===== src/rtl/snow64_alu_vec_sequencer_pkg.sv =====
// Shared ALU types for Snow64, plus the vector sequencer's state,
// width constants, request/result structs and the opcode legality check.
package PkgSnow64Alu;

   localparam int WIDTH__OF_64               = 64;
   localparam int MSB_POS__OF_64             = WIDTH__OF_64 - 1;
   localparam int WIDTH__OF_256              = 256;
   localparam int MSB_POS__OF_256            = WIDTH__OF_256 - 1;
   localparam int MSB_POS__ALU_VEC_SEQ_COUNT = 1;

   typedef enum logic [3:0] {
      OpAdd      = 4'd0,
      OpSub      = 4'd1,
      OpSlt      = 4'd2,
      OpDummy0   = 4'd3,
      OpDummy1   = 4'd4,
      OpAnd      = 4'd5,
      OpOrr      = 4'd6,
      OpXor      = 4'd7,
      OpShl      = 4'd8,
      OpShr      = 4'd9,
      OpInv      = 4'd10,
      OpNot      = 4'd11,
      OpAddAgain = 4'd12,
      OpDummy2   = 4'd13,
      OpDummy3   = 4'd14,
      OpDummy4   = 4'd15
   } AluOper;

   typedef struct packed {
      logic [MSB_POS__OF_64:0] a;
      logic [MSB_POS__OF_64:0] b;
      AluOper                  oper;
      logic                    unsgn_or_sgn;
   } PortIn_Alu64;

   typedef struct packed {
      logic [MSB_POS__OF_64:0] data;
   } PortOut_Alu64;

   typedef enum logic [1:0] {
      Idle = 2'd0,
      Run  = 2'd1,
      Done = 2'd2
   } AluVecSeqState;

   typedef struct packed {
      logic [MSB_POS__OF_256:0]            a;
      logic [MSB_POS__OF_256:0]            b;
      AluOper                              oper;
      logic                                unsgn_or_sgn;
      logic [MSB_POS__ALU_VEC_SEQ_COUNT:0] count_m1;
   } PortIn_AluVecSeq;

   typedef struct packed {
      logic [MSB_POS__OF_256:0] data;
      logic                     err;
   } PortOut_AluVecSeq;

   function automatic logic is_legal_alu_oper(input AluOper op);
      logic legal;
      case (op)
         OpAdd, OpSub, OpSlt, OpAnd, OpOrr, OpXor,
         OpShl, OpShr, OpInv, OpNot, OpAddAgain: legal = 1'b1;
         default:                                legal = 1'b0;
      endcase
      return legal;
   endfunction

endpackage


===== src/rtl/snow64_alu_vec_sequencer.sv =====
// Runs a vector ALU op one 64-bit element per cycle through a shared,
// combinational Alu64 owned by the parent; result offered via valid/ready.
module snow64_alu_vec_sequencer
   import PkgSnow64Alu::*;
#(
   parameter int unsigned NUM_ELEMS = 4
) (
   input  logic                    clk,
   input  logic                    rst,
   input  logic                    in_valid,
   output logic                    out_ready_in,
   input  logic [NUM_ELEMS*64-1:0] in_a,
   input  logic [NUM_ELEMS*64-1:0] in_b,
   input  AluOper                  in_oper,
   input  logic                    in_unsgn_or_sgn,
   input  logic [1:0]              in_count_m1,
   output PortIn_Alu64             out_alu,
   input  PortOut_Alu64            in_alu,
   output logic                    out_valid,
   input  logic                    in_ready_out,
   output logic [NUM_ELEMS*64-1:0] out_data,
   output logic                    out_err
);

   localparam int unsigned VecW = NUM_ELEMS * 64;

   AluVecSeqState   r_state;
   AluVecSeqState   w_next_state;
   logic [VecW-1:0] r_a;
   logic [VecW-1:0] r_b;
   logic [VecW-1:0] r_data;
   AluOper          r_oper;
   logic            r_unsgn_or_sgn;
   logic [1:0]      r_count_m1;
   logic [1:0]      r_idx;
   logic            r_err;
   logic            w_accept;
   logic            w_legal;

   assign out_ready_in = (r_state == Idle);
   assign out_valid    = (r_state == Done);
   assign out_data     = r_data;
   assign out_err      = r_err;
   assign w_accept     = in_valid && out_ready_in;
   assign w_legal      = is_legal_alu_oper(in_oper);

   always_comb begin
      w_next_state = r_state;
      case (r_state)
         Idle: if (w_accept) w_next_state = w_legal ? Run : Done;
         Run:  if (r_idx == r_count_m1) w_next_state = Done;
         Done: if (in_ready_out) w_next_state = Idle;
         default: w_next_state = Idle;
      endcase
   end

   // The ALU bus is only non-zero while an element is being issued.
   always_comb begin
      out_alu = '0;
      if (r_state == Run) begin
         for (int unsigned k = 0; k < NUM_ELEMS; k++) begin
            if (32'(r_idx) == k) begin
               out_alu.a = r_a[k*64 +: 64];
               out_alu.b = r_b[k*64 +: 64];
            end
         end
         out_alu.oper         = r_oper;
         out_alu.unsgn_or_sgn = r_unsgn_or_sgn;
      end
   end

   always_ff @(posedge clk) begin
      if (rst) begin
         r_state        <= Idle;
         r_a            <= '0;
         r_b            <= '0;
         r_data         <= '0;
         r_oper         <= OpAdd;
         r_unsgn_or_sgn <= 1'b0;
         r_count_m1     <= '0;
         r_idx          <= '0;
         r_err          <= 1'b0;
      end else begin
         r_state <= w_next_state;
         if (w_accept) begin
            r_a            <= in_a;
            r_b            <= in_b;
            r_oper         <= in_oper;
            r_unsgn_or_sgn <= in_unsgn_or_sgn;
            r_count_m1     <= in_count_m1;
            r_idx          <= '0;
            r_data         <= '0;
            r_err          <= !w_legal;
         end else if (r_state == Run) begin
            for (int unsigned k = 0; k < NUM_ELEMS; k++) begin
               if (32'(r_idx) == k) r_data[k*64 +: 64] <= in_alu.data;
            end
            r_idx <= r_idx + 2'd1;
         end
      end
   end

endmodule


===== config.mk =====
export PLATFORM = asap7
export DESIGN_NAME = snow64_alu_vec_sequencer
export DESIGN_NICKNAME = d
export VERILOG_FILES = /design/src/rtl/snow64_alu_vec_sequencer_pkg.sv /design/src/rtl/snow64_alu_vec_sequencer.sv
export SDC_FILE = /design/constraint.sdc
export NUM_CORES = 2
export LEC_CHECK = 0
export BUFFER_PORTS_ARGS = -buffer_cell BUFx4_ASAP7_75t_R
export CAP_MARGIN = 10
export CORE_AREA = 1 1 32.8 33
export CORNER = TC
export CTS_CLUSTER_DIAMETER = 25
export DETAILED_ROUTE_END_ITERATION = 8
export DIE_AREA = 0 0 33.8 34
export PLACE_DENSITY_LB_ADDON = 0.12
export SLEW_MARGIN = 25
export SYNTH_ARGS = -nofsm -noshare
export SYNTH_HDL_FRONTEND = slang
export SYNTH_SLANG_ARGS = --single-unit

===== constraint.sdc =====
# times in ps, capacitances in fF
create_clock -name clk -period 330 [get_ports clk]
set_input_delay 66 -clock clk [delete_from_list [all_inputs] [get_ports clk]]
set_output_delay 66 -clock clk [all_outputs]
set_load 3 [all_outputs]

==> impl_metrics.env <==
export IMPL_yosysMostFrequentCell="INVx1"
export IMPL_path_class="flop to primary output"
export IMPL_relSlewSlack_pct=49.70
export IMPL_grt_max_degree=153
export IMPL_vias=38950
export IMPL_instances_no_fill=5343
export IMPL_rows=118
export IMPL_synth_top_cell_by_area="DFFHQNx1"
export IMPL_p_seq_share_pct=48.4
export IMPL_place_congestion=0.6023
export IMPL_hp_start="in_unsgn_or_sgn"
export IMPL_routed_wirelength_um=14990
export IMPL_skew_ps=8.597
export IMPL_synth_area_um2=471.6
export IMPL_crit_fanout=26
export IMPL_rr_startpoint="r_state[1]$_SDFFE_PP0P_"
export IMPL_htree_levels=2
export IMPL_dpl_cell_count=4528
export IMPL_core_area_um2=1012
export IMPL_cp_start_kind="flop"
export IMPL_yosysSeqAreaShare_pct=48.23
export IMPL_ys_seq_elements=780
export IMPL_clkPwrFrac_pct=33.7
export IMPL_grt_pass1_vias=35190
export IMPL_power_density_nw_per_um2=10000
export IMPL_die_area_um2=1149
export IMPL_clk_latency_ps=102
export IMPL_finalCriticalPeriod_ps=441.6
export IMPL_hold_end="r_unsgn_or_sgn$_SDFFE_PP0P_"
export IMPL_hpwl_um=10750
export IMPL_rsz0062_at_grt="true"
export IMPL_ioPinCount=979
export IMPL_dp_slack_ps=-10.84
export IMPL_r2r_slack_ps=-26
export IMPL_synth_top_area_share_pct=48.23
export IMPL_yosysWarnings=1
export IMPL_drt_iter0_drc=1044
export IMPL_nets=5599
export IMPL_min_period_over_period_pct=133.8
export IMPL_first_pass_iters=4
export IMPL_synthArstFlopShare_pct=0
export IMPL_drive_gt1_share_pct=55.28
export IMPL_status="finished, violations left"
export IMPL_violations="negative setup slack"
export IMPL_wire_per_inst_um=2.805
export IMPL_setup_viol=560
export IMPL_r2r_end="r_a[164]$_SDFFE_PP0P_"
export IMPL_swShare_pct=24.54
export IMPL_synthFlopType="DFFHQNx1"
export IMPL_worst_pin_slew_ps=161.0
export IMPL_start_util_pct=46.62
export IMPL_grt_overflow_total=0
export IMPL_antenna_left=0
export IMPL_finalHoldViolCount=0
export IMPL_utilization_pct=64.70
export IMPL_port_buffers=978
export IMPL_maxCapViolations=0
export IMPL_combinationalPowerShare_pct=17.9
export IMPL_p_sw_mw=1.606
export IMPL_cts_buffer_depth=3
export IMPL_cts_tree="built"
export IMPL_p_leak_nw=687.9
export IMPL_crit_required_ps=264
export IMPL_synth_area_leaders="DFFHQNx1 (48%), AO22x2 (13%), INVx1 (7.3%)"
export IMPL_synth_area_per_cell_um2=0.1373
export IMPL_intPower_mw=4.939
export IMPL_cp_arrival_ps=376
export IMPL_synth_distinct_cells=27
export IMPL_min_path_type="input pin to flop"
export IMPL_grt_pass1_wl_um=21270
export IMPL_maxSlewViolCount=0
export IMPL_drc=0
export IMPL_avgViaCountPerCell=7.289
export IMPL_reg2regPathDepth=7
export IMPL_total_power_mw=6.546
export IMPL_hold_depth=3
export IMPL_grt_usage_pct=14.87
export IMPL_synthTopCellsByCount="INVx1 (783), DFFHQNx1 (780), AO22x2 (419)"
export IMPL_synthesis_nets=4021
export IMPL_cp_end_kind="primary output"
export IMPL_root_buffer="BUFx8"
export IMPL_fp_dieW_um=33.80
export IMPL_chipHeight_um=34
export IMPL_ir_drop_uv=6008
export IMPL_area_growth_pct=38.77
export IMPL_clock_sinks=780
export IMPL_max_freq_mhz=2264
export IMPL_syn_instance_count=3434
export IMPL_cts_buffers=44
export IMPL_n_antenna_cell=0
export IMPL_clkTransAtPathRegs_ps=23
export IMPL_setup_slack_ps=-111.6
worst max path at each step:
| stage | to | cells past startpoint | startpoint |
|---|---|---|---|
| finish | out_alu[96] | 7 | r_idx[0]$_SDFFE_PP0P_ |
| global route | out_alu[96] | 7 | r_idx[0]$_SDFFE_PP0P_ |
| CTS | out_alu[56] | 7 | r_idx[0]$_SDFFE_PP0P_ |
| detailed placement | out_alu[88] | 6 | r_idx[0]$_SDFFE_PP0P_ |
| global placement | out_alu[84] | 6 | r_idx[0]$_SDFFE_PP0P_ |
| floorplan | out_alu[105] | 7 | r_idx[0]$_SDFFE_PP0P_ |
metrics by stage:
| step | setup TNS, ps | hold slack, ps | cell area [um2] |
|---|---|---|---|
| 6_report | -17888 | 3.466 | 654.5 |
| 5_1_grt | -23228 | -1.672 | 654.5 |
| 4_1_cts | -13530 | 0.01137 | 643.8 |
| 3_5_place_dp | -209.3 | 63.44 | 571.0 |
| 3_3_place_gp | -116.2 | 63.34 | 571.0 |
| 2_1_floorplan | 0 | 61.80 | 471.6 |
layout make-up:
cell class / instances / area, um2
Clock buffer: 78 / 19.04
Tap cell: 296 / 8.631
Sequential cell: 780 / 227.5
Fill cell: 4850 / 357.2
Multi-Input combinational cell: 1582 / 189.6
Inverter: 784 / 34.48
Clock inverter: 3 / 0.6998
Timing Repair Buffer: 1820 / 174.6
repair_timing:
action / CTS / global route
gates cloned: 6 / 2
setup endpoints to repair: 134 / 716
resized for setup: 122 / 157
setup buffers: 7 / 0
pin swaps: 6 / 37
hold buffers: 641 / 78
endpoints found under the hold margin: 710 / 78
registers in the layout (all words and copies together) (netlist names):
signal	flops
out_data	256
r_a	256
r_b	256
r_oper	4
r_count_m1	2
r_idx	2
r_state	2
out_err	1
r_unsgn_or_sgn	1
critical path, cell delays in order (launching register included):
cell and delay, ps:
DFFHQNx3 75, BUFx12f 30, BUFx12f 23, AND2x2 32, AO21x1 22, AO221x1 34
AOI21x1 18, BUFx6f 22
layer usage:
layer,up-vias,global-route usage [%],wire length [um]
M2,20610,33.56,5269
M4,697,7.412,2206
M1,14640,-,-
M5,10,5.300,949
M7,-,0.04359,5
M3,2984,27.22,6556
M6,4,0.005334,0
power by group through the flow:
stage / sequential, mW / combinational (mW) / clock, mW
3_5_place_dp: 3.26 / 0.958 / 0
3_3_place_gp: 3.26 / 0.954 / 0
2_1_floorplan: 3.24 / 0.642 / 0
5_1_grt: 3.17 / 1.22 / 2.29
6_report: 3.17 / 1.17 / 2.21
4_1_cts: 3.17 / 1.12 / 2.22
cell families after synthesis:
| group | Yosys count | synth area share [%] |
|---|---|---|
| AO/OA/AOI/OAI | 1167 | 31.75 |
| buffers and inverters | 1072 | 12.21 |
| flip-flops | 780 | 48.23 |
| AND/OR/NAND/NOR | 412 | 7.710 |
| XOR/XNOR | 3 | 0.1020 |
placed cells by master (no fill, tap or decap), drive strengths merged:
| master | instances |
|---|---|
| OAI21 | 3 |
| OR4 | 6 |
| NOR2 | 2 |
| INV | 786 |
| DFFHQN | 780 |
| CKINVDC | 1 |
| BUF | 1898 |
| AOI21 | 128 |
| AND3 | 10 |
| OR3 | 2 |
| XNOR2 | 1 |
| OA21 | 1 |
| OA211 | 257 |
| AO221 | 128 |
| AO22 | 520 |
| XOR2 | 2 |
| NAND2 | 194 |
| OR2 | 64 |
| AO21 | 130 |
| AND2 | 134 |
No activity file was read; power rests on OpenSTA's default activity.
